$ cat src/rtl/z80db_pkg.sv
// Shared types and constants for the Z80 debug-board cache controller.
// Holds the FSM state encoding, default port addresses and control-bit indices.
package z80db_pkg;

   typedef enum logic [1:0] {
      ST_ROM     = 2'b00,
      ST_ARM_ON  = 2'b01,
      ST_CACHE   = 2'b10,
      ST_ARM_OFF = 2'b11
   } state_t;

   localparam logic [7:0] DEF_CTRL_PORT = 8'hFB;
   localparam logic [7:0] DEF_PAGE_PORT = 8'hFD;

   localparam int CTL_EN = 0;
   localparam int CTL_WP = 1;

endpackage

$ cat src/rtl/z80_sync_edge.sv
// Multi-stage synchroniser for one active-low Z80 strobe, with edge pulses.
// Ports: i_clk, i_rst_n, i_d (raw) -> o_q (synced), o_rise, o_fall (1-clk pulses).
module z80_sync_edge #(
   parameter int STAGES = 2
) (
   input  logic i_clk,
   input  logic i_rst_n,
   input  logic i_d,
   output logic o_q,
   output logic o_rise,
   output logic o_fall
);

   logic [STAGES-1:0] r_sync;
   logic              r_prev;

   // Flops reset to 1 so an idle strobe produces no edge after reset.
   always_ff @(posedge i_clk or negedge i_rst_n) begin
      if (!i_rst_n) begin
         r_sync <= '1;
         r_prev <= 1'b1;
      end else begin
         r_sync <= {r_sync[STAGES-2:0], i_d};
         r_prev <= r_sync[STAGES-1];
      end
   end

   assign o_q    = r_sync[STAGES-1];
   assign o_rise = o_q & ~r_prev;
   assign o_fall = ~o_q & r_prev;

endmodule

$ cat src/rtl/z80_cache_ctl.sv
// Z80 debug-board cache/ROM-block controller: paging + control ports, SRAM strobes.
// Ports: Z80 bus in (mreq_n..d_in), readback d_out/d_oe, SRAM moe/mwe/mce/mbank, romblk, cache_on.
module z80_cache_ctl
   import z80db_pkg::*;
#(
   parameter int         BANK_W         = 1,
   parameter logic [7:0] CTRL_PORT      = DEF_CTRL_PORT,
   parameter logic [7:0] PAGE_PORT      = DEF_PAGE_PORT,
   parameter bit         CACHE_ON_RESET = 1'b0,
   parameter int         SYNC_STAGES    = 2
) (
   input  logic              clk,
   input  logic              reset,
   input  logic              mreq_n,
   input  logic              iorq_n,
   input  logic              rd_n,
   input  logic              wr_n,
   input  logic [7:0]        a,
   input  logic              a14,
   input  logic              a15,
   input  logic [7:0]        d_in,
   output logic [7:0]        d_out,
   output logic              d_oe,
   input  logic              bsrq,
   input  logic              jump,
   output logic              moe,
   output logic              mwe,
   output logic              mce,
   output logic [BANK_W-1:0] mbank,
   output logic              romblk,
   output logic              cache_on
);

   localparam state_t RST_ST = CACHE_ON_RESET ? ST_CACHE : ST_ROM;

   logic w_iorq_s, w_iorq_rise, w_iorq_fall;
   logic w_rd_s, w_rd_rise, w_rd_fall;
   logic w_wr_s, w_wr_rise, w_wr_fall;
   logic w_mreq_s, w_mreq_rise, w_mreq_fall;

   z80_sync_edge #(.STAGES(SYNC_STAGES)) u_sync_iorq (
      .i_clk(clk), .i_rst_n(reset), .i_d(iorq_n),
      .o_q(w_iorq_s), .o_rise(w_iorq_rise), .o_fall(w_iorq_fall)
   );

   z80_sync_edge #(.STAGES(SYNC_STAGES)) u_sync_rd (
      .i_clk(clk), .i_rst_n(reset), .i_d(rd_n),
      .o_q(w_rd_s), .o_rise(w_rd_rise), .o_fall(w_rd_fall)
   );

   z80_sync_edge #(.STAGES(SYNC_STAGES)) u_sync_wr (
      .i_clk(clk), .i_rst_n(reset), .i_d(wr_n),
      .o_q(w_wr_s), .o_rise(w_wr_rise), .o_fall(w_wr_fall)
   );

   z80_sync_edge #(.STAGES(SYNC_STAGES)) u_sync_mreq (
      .i_clk(clk), .i_rst_n(reset), .i_d(mreq_n),
      .o_q(w_mreq_s), .o_rise(w_mreq_rise), .o_fall(w_mreq_fall)
   );

   logic w_iowr_s, w_iord_s;
   logic w_iowr_rise, w_iowr_fall;
   logic w_hit_page, w_hit_ctrl;
   logic w_en;
   logic w_unused;

   logic       r_iowr_d;
   logic       r_hit_page;
   logic       r_hit_ctrl;
   logic [7:0] r_data;
   logic [7:0] r_page;
   logic       r_wp;
   state_t     r_state;

   assign w_iowr_s    = w_iorq_s | w_wr_s;
   assign w_iord_s    = w_iorq_s | w_rd_s;
   assign w_iowr_rise = w_iowr_s & ~r_iowr_d;
   assign w_iowr_fall = ~w_iowr_s & r_iowr_d;

   // Read-side and per-strobe edges are not needed by the datapath.
   assign w_unused = &{w_iord_s, w_iorq_rise, w_iorq_fall,
                       w_rd_rise, w_rd_fall, w_wr_rise,
                       w_wr_fall, w_mreq_fall, r_page};

   assign w_hit_page = (a == PAGE_PORT) & ~a15 & a14;
   assign w_hit_ctrl = (a == CTRL_PORT);
   assign w_en       = r_data[CTL_EN];

   always_ff @(posedge clk or negedge reset) begin
      if (!reset) begin
         r_iowr_d   <= 1'b1;
         r_hit_page <= 1'b0;
         r_hit_ctrl <= 1'b0;
         r_data     <= 8'h00;
         r_page     <= 8'h00;
         r_wp       <= 1'b0;
         r_state    <= RST_ST;
      end else begin
         r_iowr_d <= w_iowr_s;
         // Latch address decode and data at the start of the write.
         if (w_iowr_fall) begin
            r_hit_page <= w_hit_page;
            r_hit_ctrl <= w_hit_ctrl;
            r_data     <= d_in;
         end
         if (w_iowr_rise && r_hit_page)
            r_page <= r_data;
         // A control write takes priority over a pending mreq-edge switch.
         if (w_iowr_rise && r_hit_ctrl) begin
            r_wp <= r_data[CTL_WP];
            case (r_state)
               ST_ROM:     if (w_en)  r_state <= ST_ARM_ON;
               ST_ARM_ON:  if (!w_en) r_state <= ST_ROM;
               ST_CACHE:   if (!w_en) r_state <= ST_ARM_OFF;
               ST_ARM_OFF: if (w_en)  r_state <= ST_CACHE;
               default:    r_state <= RST_ST;
            endcase
         end else if (w_mreq_rise) begin
            // Switch only between memory cycles.
            if (r_state == ST_ARM_ON)
               r_state <= ST_CACHE;
            else if (r_state == ST_ARM_OFF)
               r_state <= ST_ROM;
         end
      end
   end

   logic       w_low16k;
   logic [1:0] w_st;

   assign w_st     = r_state;
   assign cache_on = ((r_state == ST_CACHE) | (r_state == ST_ARM_OFF)) ^ jump;
   assign w_low16k = ~a14 & ~a15 & ~mreq_n;
   assign mce      = ~(w_low16k & (~bsrq | cache_on));
   assign moe      = mce | rd_n;
   assign mwe      = mce | wr_n | (r_wp & bsrq & cache_on);
   assign romblk   = cache_on | ~bsrq;
   assign mbank    = r_page[4 +: BANK_W];

   // Gated by reset so readback stays quiet while reset is held.
   assign d_oe  = reset & ~iorq_n & ~rd_n & (w_hit_page | w_hit_ctrl);
   assign d_out = !d_oe      ? 8'h00 :
                  w_hit_page ? r_page :
                               {4'b0000, w_st, r_wp, cache_on};

endmodule

$ cat config.mk
export PLATFORM = ihp-sg13g2
export DESIGN_NAME = z80_cache_ctl
export DESIGN_NICKNAME = d
export VERILOG_FILES = /design/src/rtl/z80db_pkg.sv /design/src/rtl/z80_sync_edge.sv /design/src/rtl/z80_cache_ctl.sv
export SDC_FILE = /design/constraint.sdc
export NUM_CORES = 1
export LEC_CHECK = 0
export BUFFER_PORTS_ARGS = -buffer_cell sg13g2_buf_1
export CAP_MARGIN = 20
export CORE_MARGIN = 24
export CORE_UTILIZATION = 53
export CTS_BUF_LIST = sg13g2_buf_2
export DETAILED_ROUTE_END_ITERATION = 10
export PLACE_DENSITY = 0.85
export SYNTH_ARGS = -nofsm -noshare
export SYNTH_HDL_FRONTEND = slang
export SYNTH_SLANG_ARGS = --single-unit
export TNS_END_PERCENT = 30
$ cat constraint.sdc
create_clock -name clk -period 1.29 [get_ports clk]
set_clock_uncertainty 0.2 [all_clocks]
set_input_delay 0.258 -clock clk [delete_from_list [all_inputs] [get_ports clk]]
set_output_delay 0.258 -clock clk [all_outputs]
set_load 0.005 [all_outputs]
==> results.md, run 1 <==
- Clk pwr share: 0.170
- HP Start: u_sync_mreq.r_sync[1]
- CP startpoint kind: input port
- Number of global-route vias before repair: 1128
- Die ar.: 0.0130 mm2
- Worst EP required: 0.83 ns
- Data arrival, critical path: 0.93 ns
- Sw frac: 0.178
- Failing checks: setup timing
- Vias per Instance: 5.64
- Chip height: 114 um
- Setup-failing EPs final: 9
- Critical Path Fanout Max: 3
- Initial core utilization: 0.579
- Slew Viols, Final: 0
- Max Fclk: 721 MHz
- First-pass GRT wire length: 7650 um
- Slew margin rel.: 0.905
- Max-cap violations: 0
- Final WS setup: -0.0976 ns
- Antenna violations before repair: 0
- Max incr delay on CP: 0.20 ns
- CP Class: input port to output port
- N_taps: 0
- Seq cells post-synth: 29
- Largest net degree at the start of global routing: 9
- RD Place Congestion: 0.581
- Grt total ovfl: 0
- RSZ-0062 raised after global routing: yes
- FILL cells: 160
- R2R setup slack: 0.20 ns
- Final core occ: 0.770
- DRC: 0
- Clock-pin slew on the worst setup and hold paths: 0.05 ns
- Reg2Reg Depth: 3
- DR WL/cell: 27.1 um
- Drt first-iter violations: 102
- HPWL after DPL: 3770 um
- Largest cells by area after synthesis: dfrbpq_1, mux2_1, a21oi_1
- Comb pwr share: 0.119
- Share of cells above drive strength 1: 0.187
- Total power: 2.01 mW
- VDD IR max: 0.00573 V
- Port Buf Inserts: 40
- Max-fanout violation count: 0
- Sequential share of the synthesized area: 0.617
- Post-detailed-routing wire length: 5070 um
- Synthesized netlist net count: 132
- Worst slack on hold paths: 0.0113 ns
- CTS buffer count: 9
- Hold Violations, Final: 0
- RR Startpoint: u_sync_wr.r_sync[1]
- Post-Syn Instances: 106
- Yosys top cell by area: dfrbpq_1
- CTS root buffer: buf_2
- CP Capture Type: output port
- Syn. warnings: 1
- N_diodes: 0
- Synth top area share: 0.617
- Die width: 114 um
- Clock buffer depth: 2
- Status: finished, violations left
- CTS H-tree lvls: 3
- First-pass detailed-route iteration total: 4
- Worst Hold Endpoint: u_sync_mreq.r_prev
- Final ANT Viol Nets: 0
- CTS tree: built
- Leading cell types in the layout, fill and taps excluded: buf_1, dfrbpq_1, buf_2, mux2_1, dlygate4sd3_1
- Final Cycle Share: 1.08
- Final std cells w/o fill: 187
- NetSw: 0.358 mW
- Synth cell types: 21
- Hold-critical path depth: 0
- Worst path slowest cell: and4_2
- Core area: 0.00398 mm2
- Final min period: 1.39 ns
- Leak: 79.3 nW
- Internal: 1.65 mW
- Critical Path, Cell by Cell: buf_1 > and4_2 > nand4_1 > buf_2 > a21oi_2 > buf_2
- Layout Nets: 212
- Post-synthesis cell area: 0.00230 mm2
- Worst skew pair latency: 0.23 ns
- Power Density: 657 mW/mm2
- Flop pwr share: 0.711
- Vias: 1054
- Hold Path Class: register to register
- # rows: 16
- Mean post-synth cell area: 21.7 um2
- Boundary Pins: 41
- Reg2reg end: r_page[1]
- Commonest non-fill, non-tap cell in the layout: buf_1
- Inst Count DP: 163
- Placed instance area: 0.00272 mm2
- CTS sink count: 29
- Area Growth Syn to Fin: 33.0%
- Gr usage total: 0.0579
- Crit-path most repeated cell: buf_2
- Worst slew pin tran: 0.239 ns
- Final instance area: 0.00306 mm2
## routing by layer
metal	wire, um	track usage
Metal5	3	0
Metal4	208	0.00371
Metal3	2300	0.0894
Metal2	2560	0.146
## kinds of logic (layout without fill, tap and decap cells)
| family | count (synthesis) | after routing | synth area share |
|---|---|---|---|
| simple gates | 38 | 38 | 0.161 |
| flops | 29 | 29 | 0.617 |
| mux | 18 | 18 | 0.142 |
| compound gates | 10 | 10 | 0.0394 |
| buf+inv | 8 | 89 | 0.0221 |
| xor+xnor | 3 | 3 | 0.0189 |
## critical path, delay by kind of cell
family,cells,cell delay [ns]
and+or+nand+nor,2,0.34
buffers and inverters,3,0.27
AOI/OAI and AO/OA,1,0.07
## stage by stage
stage               worst slack, ns  setup TNS, ns
global route                 -0.164          -1.49
floorplan                    0.0703              0
CTS                         -0.0841         -0.687
global placement            -0.0855         -0.717
finish                      -0.0976         -0.794
detailed placement           -0.118         -0.879
## cell usage after synthesis
| cell type | count |
|---|---|
| a21oi_1 | 8 |
| and2_1 | 3 |
| and2_2 | 1 |
| and3_1 | 5 |
| and4_1 | 1 |
| and4_2 | 1 |
| buf_2 | 2 |
| dfrbpq_1 | 29 |
| inv_1 | 6 |
| mux2_1 | 18 |
| nand2_1 | 10 |
| nand2b_1 | 2 |
| nand3_1 | 5 |
| nand3b_1 | 2 |
| nand4_1 | 2 |
| nor2_1 | 2 |
| nor2b_1 | 3 |
| o21ai_1 | 2 |
| or3_1 | 1 |
| xnor2_1 | 1 |
| xor2_1 | 2 |
## how the worst max path moves through the flow
| stage | startpoint | to | depth (start not counted) | slack [ns] |
|---|---|---|---|---|
| final | a[3] | d_out[2] | 6 | -0.1 |
| after global routing | a[3] | d_out[2] | 6 | -0.16 |
| after CTS | a[3] | d_out[2] | 6 | -0.08 |
| after detailed placement | a[4] | d_out[1] | 6 | -0.12 |
| after global placement | a[4] | d_out[4] | 5 | -0.09 |
| after floorplan | a[4] | d_out[0] | 3 | 0.07 |
## cell type report
cell class                 instances  area [um2]  share of cell area
multi-input combinational         69         865               0.283
inverter                           6        32.7              0.0107
sequential                        29        1420               0.464
timing repair buffer              71         644               0.210
clock inverter                     3        16.3             0.00533
clock buffer                       9        81.6              0.0267
## timing repair
action,4_1_cts,5_1_grt
pin swaps,10,2
endpoints found under the setup margin,12,14
setup buffers,1,0
gates resized for setup,17,4
hold buffers,5,6
endpoints found under the hold margin,5,6
## registers in the layout, summed over array words and instances, names as in the netlist
name,count
r_hit_page,1
r_wp,1
r_state,2
r_page,8
u_sync_wr.r_sync,2
u_sync_mreq.r_sync,2
u_sync_mreq.r_prev,1
r_iowr_d,1
r_hit_ctrl,1
r_data,8
u_sync_iorq.r_sync,2
## power groups by stage
stage	clock network (mW)	registers [mW]	logic, mW
2_1_floorplan	0	1.43	0.114
3_3_place_gp	0	1.44	0.198
3_5_place_dp	0	1.44	0.208
4_1_cts	0.347	1.43	0.222
5_1_grt	0.390	1.44	0.264
6_report	0.342	1.43	0.239
Power figures use the tool's default switching activity.
==> run 2, diff against run 1 <==
--- a/config.mk
+++ b/config.mk
@@ -5,13 +5,15 @@
 export SDC_FILE = /design/constraint.sdc
 export NUM_CORES = 1
 export LEC_CHECK = 0
+export ABC_CLOCK_PERIOD_IN_PS = 1290
 export BUFFER_PORTS_ARGS = -buffer_cell sg13g2_buf_1
 export CAP_MARGIN = 20
-export CORE_MARGIN = 24
+export CORE_MARGIN = 20
 export CORE_UTILIZATION = 53
 export CTS_BUF_LIST = sg13g2_buf_2
 export DETAILED_ROUTE_END_ITERATION = 10
 export PLACE_DENSITY = 0.85
+export RECOVER_POWER = 50
 export SYNTH_ARGS = -nofsm -noshare
 export SYNTH_HDL_FRONTEND = slang
 export SYNTH_SLANG_ARGS = --single-unit
==> run 2 against run 1 <==
The flow finishes with violations (hold timing, setup timing). Core utilization grew 0.24 points. First-iteration DRC count shrank 26%. Via count grew 4.2%. Critical endpoint is now d_oe.
==> results.md, run 2 (synthesized netlist as in run 1, its figures left out) <==
- Status: finished, violations left
- Failing checks: hold timing, setup timing
- Clock buffer depth: 2 (unchanged)
- Reg2Reg Depth: 3 (unchanged)
- Critical Path, Cell by Cell: buf_1 > and4_2 > nand4_1 > buf_2 > nor2_1 > buf_2
- Final Cycle Share: 1.13 (+0.0527)
- RSZ-0062 raised after global routing: yes
- Leak: 78.8 nW (-0.60%)
- VDD IR max: 0.00604 V (+5.3%)
- Total power: 2.02 mW (+0.52%)
- First-pass detailed-route iteration total: 4 (unchanged)
- FILL cells: 156 (-2.5%)
- Top Registers: r_data: 8 flops, r_page: 8 flops
- Largest net degree at the start of global routing: 9 (unchanged)
- Die width: 106 um (-7.0%)
- Vias per Instance: 5.84 (+3.6%)
- DRC: 0 (unchanged)
- Critical Path Source: a[3]
- Vias: 1098 (+4.2%)
- Data arrival, critical path: 1.00 ns (+0.07 ns)
- R2R setup slack: 0.18 ns (-0.02 ns)
- Initial core utilization: 0.583 (+0.00426)
- CP startpoint kind: input port
- CP Class: input port to output port
- CP bufs+invs: 3 (unchanged)
- Final ANT Viol Nets: 0 (unchanged)
- CTS buffer count: 9 (unchanged)
- Setup-failing EPs final: 11 (+2)
- Final min period: 1.46 ns (+0.0680 ns)
- Inst Count DP: 167 (+2.5%)
- Hold Path Class: register to register
- CP Capture Type: output port
- Final WS setup: -0.166 ns (-0.0680 ns)
- Worst slack on hold paths: -0.00142 ns (-0.0127 ns)
- Slew Viols, Final: 0 (unchanged)
- RD Place Congestion: 0.592 (+1.8%)
- Worst path slowest cell: and4_2
- Max-cap violations: 0 (unchanged)
- Critical Path Fanout Max: 4 (+1)
- N_taps: 0 (unchanged)
- Multi-input gate area: 864 um2 (-0.21%)
- Area Growth Syn to Fin: 32.5%
- Chip height: 106 um (-7.0%)
- First-pass GRT wire length: 7230 um (-5.6%)
- Die ar.: 0.0112 mm2 (-14%)
- DR WL/cell: 27.7 um (+2.0%)
- RR Startpoint: u_sync_iorq.r_sync[1]
- Worst setup path endpoint: d_oe
- Power Density: 663 mW/mm2 (+0.93%)
- N_diodes: 0 (unchanged)
- Slew margin rel.: 0.899 (-0.00600)
- # rows: 16 (unchanged)
- Layout Nets: 213 (+0.47%)
- Port Buf Inserts: 40 (unchanged)
- CTS H-tree lvls: 3 (unchanged)
- CTS tree: built
- Core area: 0.00395 mm2 (-0.73%)
- Number of global-route vias before repair: 1091 (-3.3%)
- Grt total ovfl: 0 (unchanged)
- Crit-path most repeated cell: buf_2
- CTS root buffer: buf_2
- Commonest non-fill, non-tap cell in the layout: buf_1
- Leading cell types in the layout, fill and taps excluded: buf_1, dfrbpq_1, buf_2, mux2_1, nand2_1
- Hold Violations, Final: 1 (+1)
- Max incr delay on CP: 0.21 ns (about the same)
- Gr usage total: 0.0631 (+0.00526)
- Clock-pin slew on the worst setup and hold paths: 0.05 ns (about the same)
- Register area: 0.00142 mm2 (unchanged)
- CP delay by family, top: simple AND/OR/NAND/NOR gates
- Share of cells above drive strength 1: 0.186 (-0.000996)
- CP Depth: 6 (unchanged)
- Worst skew pair latency: 0.22 ns (about the same)
- Antenna violations before repair: 0 (unchanged)
- Worst EP required: 0.83 ns (about the same)
- Worst slew pin tran: 0.254 ns (+0.0150 ns)
- Drt first-iter violations: 75 (-26%)
- Max-fanout violation count: 0 (unchanged)
- Max Fclk: 687 MHz (-4.7%)
- Post-detailed-routing wire length: 5200 um (+2.6%)
- Reg2reg end: r_page[5]
- CTS sink count: 29 (unchanged)
- Boundary Pins: 41 (unchanged)
- Final std cells w/o fill: 188 (+0.53%)
- HPWL after DPL: 3770 um (+0.14%)
## run 2: cell count changes in the layout (fill, tap and decap cells not counted)
cell | before | now
and4_1 | 1 | 0
and4_2 | 1 | 2
buf_1 | 44 | 47
dlygate4sd3_1 | 11 | 9
nor2_1 | 1 | 2
nor2_2 | 1 | 0
## run 2: metal layers
metal,vias to the layer above,wire length (um),track usage
Metal5,-,46,0
Metal4,5,207,0
Metal3,41,2150,0.0969
Metal2,500,2790,0.165
Metal1,552,-,-
## run 2: per-stage QoR
| stage | setup TNS [ns] | instance area, um2 | utilization | setup slack, ns |
|---|---|---|---|---|
| finish | -1.16 | 3050 | 0.773 | -0.166 |
| global route | -1.84 | 3050 | 0.773 | -0.239 |
| CTS | -0.756 | 2920 | 0.739 | -0.0974 |
| detailed placement | -0.945 | 2750 | 0.696 | -0.127 |
| global placement | -0.658 | 2750 | 0.696 | -0.0832 |
| floorplan | 0 | 2300 | - | 0.0703 |
## run 2: report_power, final
group	internal [mW]	switching [mW]	total, mW
registers	1.38	0.0529	1.43
logic	0.136	0.108	0.244
clock network	0.144	0.206	0.350
## run 2: worst min-delay path by stage
stage	slack, ns	endpoint	depth (start not counted)	from
after detailed placement	-0.01	u_sync_mreq.r_sync[1]	0	u_sync_mreq.r_sync[0]
after global placement	-0.02	u_sync_mreq.r_sync[1]	0	u_sync_mreq.r_sync[0]
after CTS	0.0002	u_sync_mreq.r_sync[1]	0	u_sync_mreq.r_sync[0]
after global routing	0.006	u_sync_mreq.r_sync[1]	0	u_sync_mreq.r_sync[0]
after floorplan	-0.02	u_sync_iorq.r_sync[1]	0	u_sync_iorq.r_sync[0]
final	-0.001	u_sync_mreq.r_sync[1]	0	u_sync_mreq.r_sync[0]
## run 2: final cells by class
| type | instances | share of cell area |
|---|---|---|
| Clock buffer | 9 | 0.0268 |
| Clock inverter | 3 | 0.00535 |
| Inverter | 6 | 0.0107 |
| Multi-Input combinational cell | 69 | 0.283 |
| Sequential cell | 29 | 0.466 |
| Timing Repair Buffer | 72 | 0.208 |
## run 2: what timing repair did
item | in CTS | in global routing
setup buffers | 0 | 0
hold buffers | 3 | 6
endpoints found under the setup margin | 12 | 14
resized for setup | 10 | 11
hold endpoints to repair | 3 | 6
pin swaps | 8 | 3
## run 2: worst reg2reg max path: stages, from the launching register on
cell      delay (ns)
dfrbpq_1        0.19
nand2_1         0.08
and3_1          0.31
mux2_1          0.22
==> run 3, diff against run 2 <==
--- a/config.mk
+++ b/config.mk
@@ -8,12 +8,12 @@
 export ABC_CLOCK_PERIOD_IN_PS = 1290
 export BUFFER_PORTS_ARGS = -buffer_cell sg13g2_buf_1
 export CAP_MARGIN = 20
-export CORE_MARGIN = 20
 export CORE_UTILIZATION = 53
 export CTS_BUF_LIST = sg13g2_buf_2
 export DETAILED_ROUTE_END_ITERATION = 10
 export PLACE_DENSITY = 0.85
 export RECOVER_POWER = 50
+export SETUP_SLACK_MARGIN = 0.15
 export SYNTH_ARGS = -nofsm -noshare
 export SYNTH_HDL_FRONTEND = slang
 export SYNTH_SLANG_ARGS = --single-unit
==> run 3 against run 2 <==
The flow finishes with violations (setup timing). Clock power fell by 1%. Sequential share of layout area rose by 1.0 points. First-iteration DRC count fell by 9.3%.
==> results.md, run 3 (synthesized netlist as in run 1, its figures left out) <==
- Multi-input gate area: 860 um2 (-0.42%)
- Critical Path Fanout Max: 5 (+1)
- Comb pwr share: 0.124 (+0.003)
- DRC: 0 (unchanged)
- First-pass detailed-route iteration total: 4 (unchanged)
- Post-detailed-routing wire length: 4810 um (-7.6%)
- Layout Nets: 206 (-3.3%)
- Final instance area: 0.00298 mm2 (-2.2%)
- Final Cycle Share: 1.08 (-0.0530)
- Status: finished, violations left
- # rows: 17 (+1)
- CP Capture Type: output port
- DR WL/cell: 26.6 um (-4.0%)
- Final ANT Viol Nets: 0 (unchanged)
- Grt total ovfl: 0 (unchanged)
- Total power: 2.03 mW (+0.15%)
- Area Growth Syn to Fin: 29.6%
- N_diodes: 0 (unchanged)
- HPWL after DPL: 3540 um (-6.3%)
- Initial core utilization: 0.549 (-0.0343)
- Final std cells w/o fill: 181 (-3.7%)
- Worst skew pair latency: 0.23 ns (about the same)
- Gr usage total: 0.0645 (+0.00135)
- Vias: 1048 (-4.6%)
- Top Registers: r_data: 8 flops, r_page: 8 flops
- RD Place Congestion: 0.584 (-1.2%)
- CTS H-tree lvls: 3 (unchanged)
- Slew margin rel.: 0.908 (+0.00932)
- NetSw: 0.362 mW (-1.4%)
- Inst Count DP: 159 (-4.8%)
- Final WS setup: -0.0972 ns (+0.0684 ns)
- Share of cells above drive strength 1: 0.182 (-0.00385)
- Failing checks: setup timing
- Slew Viols, Final: 0 (unchanged)
- Vias per Instance: 5.79 (-0.86%)
- Largest net degree at the start of global routing: 9 (unchanged)
- CTS buffer count: 9 (unchanged)
- Clock buffer depth: 2 (unchanged)
- Antenna violations before repair: 0 (unchanged)
- Final core occ: 0.711 (-0.0614)
- Data arrival, critical path: 0.93 ns (-0.07 ns)
- Hold Violations, Final: 0 (-1)
- Hold Path Class: register to register
- CTS root buffer: buf_2
- Internal: 1.66 mW (+0.49%)
- Commonest non-fill, non-tap cell in the layout: buf_1
- Register area: 0.00142 mm2 (unchanged)
- Placed instance area: 0.00271 mm2 (-1.3%)
- FILL cells: 193 (+24%)
- CP startpoint kind: input port
- Clock-pin slew on the worst setup and hold paths: 0.05 ns (about the same)
- CTS tree: built
- RSZ-0062 raised after global routing: yes
- Chip height: 101 um (-4.7%)
- First-pass GRT wire length: 7080 um (-2.1%)
- Number of global-route vias before repair: 1071 (-1.8%)
- Power Density: 679 mW/mm2 (+2.4%)
- Die ar.: 0.0102 mm2 (-9.2%)
- Die width: 101 um (-4.7%)
- Leak: 93.3 nW (+18%)
- Flop pwr share: 0.706 (about the same)
- Clk pwr share: 0.171 (-0.002)
- Sw frac: 0.179 (-0.00279)
- Setup TNS: -0.785 ns (+0.378 ns)
- Worst EP required: 0.83 ns (about the same)
- Core area: 0.00419 mm2 (+6.3%)
- Drt first-iter violations: 68 (-9.3%)
- CP Class: input port to output port
- Max-cap violations: 0 (unchanged)
- Setup-failing EPs final: 13 (+2)
- CTS sink count: 29 (unchanged)
- Leading cell types in the layout, fill and taps excluded: buf_1, dfrbpq_1, buf_2, mux2_1
- Max Fclk: 721 MHz (+4.9%)
- Worst slew pin tran: 0.230 ns (-0.0234 ns)
- Final min period: 1.39 ns (-0.0684 ns)
- Boundary Pins: 41 (unchanged)
- N_taps: 0 (unchanged)
- VDD IR max: 0.00392 V (-35%)
- Max-fanout violation count: 0 (unchanged)
- Port Buf Inserts: 40 (unchanged)
run 3: cell types whose count changed in the layout (fill, tap and decap cells not counted), sizes merged:
cell         delta
buf             -3
dlygate4sd3     -4
run 3: final timing paths:
| path | from | endpoint | slack [ns] | cells after the start |
|---|---|---|---|---|
| min in group asynchronous | reset | r_page[2] | 0.24 | 2 |
| worst min-delay path | u_sync_iorq.r_sync[0] | u_sync_iorq.r_sync[1] | 0.004 | 0 |
| worst min register to register | u_sync_iorq.r_sync[0] | u_sync_iorq.r_sync[1] | 0.004 | 0 |
| worst max register to register | u_sync_wr.r_sync[1] | r_page[1] | 0.20 | 3 |
| worst max-delay path | a[4] | d_out[2] | -0.1 | 6 |
| max in group asynchronous | reset | r_wp | 0.35 | 3 |
run 3: area by class of cell:
cell class,count,area share
Timing Repair Buffer,65,0.191
Clock inverter,3,0.00547
Inverter,6,0.0109
Clock buffer,9,0.0274
Sequential cell,29,0.477
Multi-Input combinational cell,69,0.288
run 3: metal layers:
layer   track usage  wire length (um)  vias up
Metal1            -                 -      542
Metal2        0.170              2730      490
Metal3       0.0978              2010       16
Metal4            0                68        0
Metal5            0                 0        -
run 3: power groups by stage:
stage / clock, mW / sequential (mW) / combinational, mW
floorplan: 0 / 1.43 / 0.114
global placement: 0 / 1.44 / 0.202
detailed placement: 0 / 1.44 / 0.206
CTS: 0.350 / 1.43 / 0.224
global route: 0.388 / 1.44 / 0.276
finish: 0.345 / 1.43 / 0.251
run 3: worst max-delay path, cell delays in order:
cell,delay [ns]
buf_1,0.05
and4_2,0.19
nand4_1,0.12
buf_4,0.13
a21oi_2,0.08
buf_2,0.09
run 3: what timing repair did:
item,4_1_cts,5_1_grt
pin swaps,5,5
hold endpoints to repair,4,1
setup buffers,1,4
gates cloned,0,0
endpoints found under the setup margin,14,20
hold buffers,4,1
resized for setup,11,7
run 3: through the flow:
step                hold slack [ns]  worst slack (ns)
floorplan                   -0.0164            0.0915
global placement            -0.0153           -0.0591
detailed placement          -0.0158            -0.101
CTS                         0.00696           -0.0611
global route                0.00114            -0.141
finish                      0.00397           -0.0972
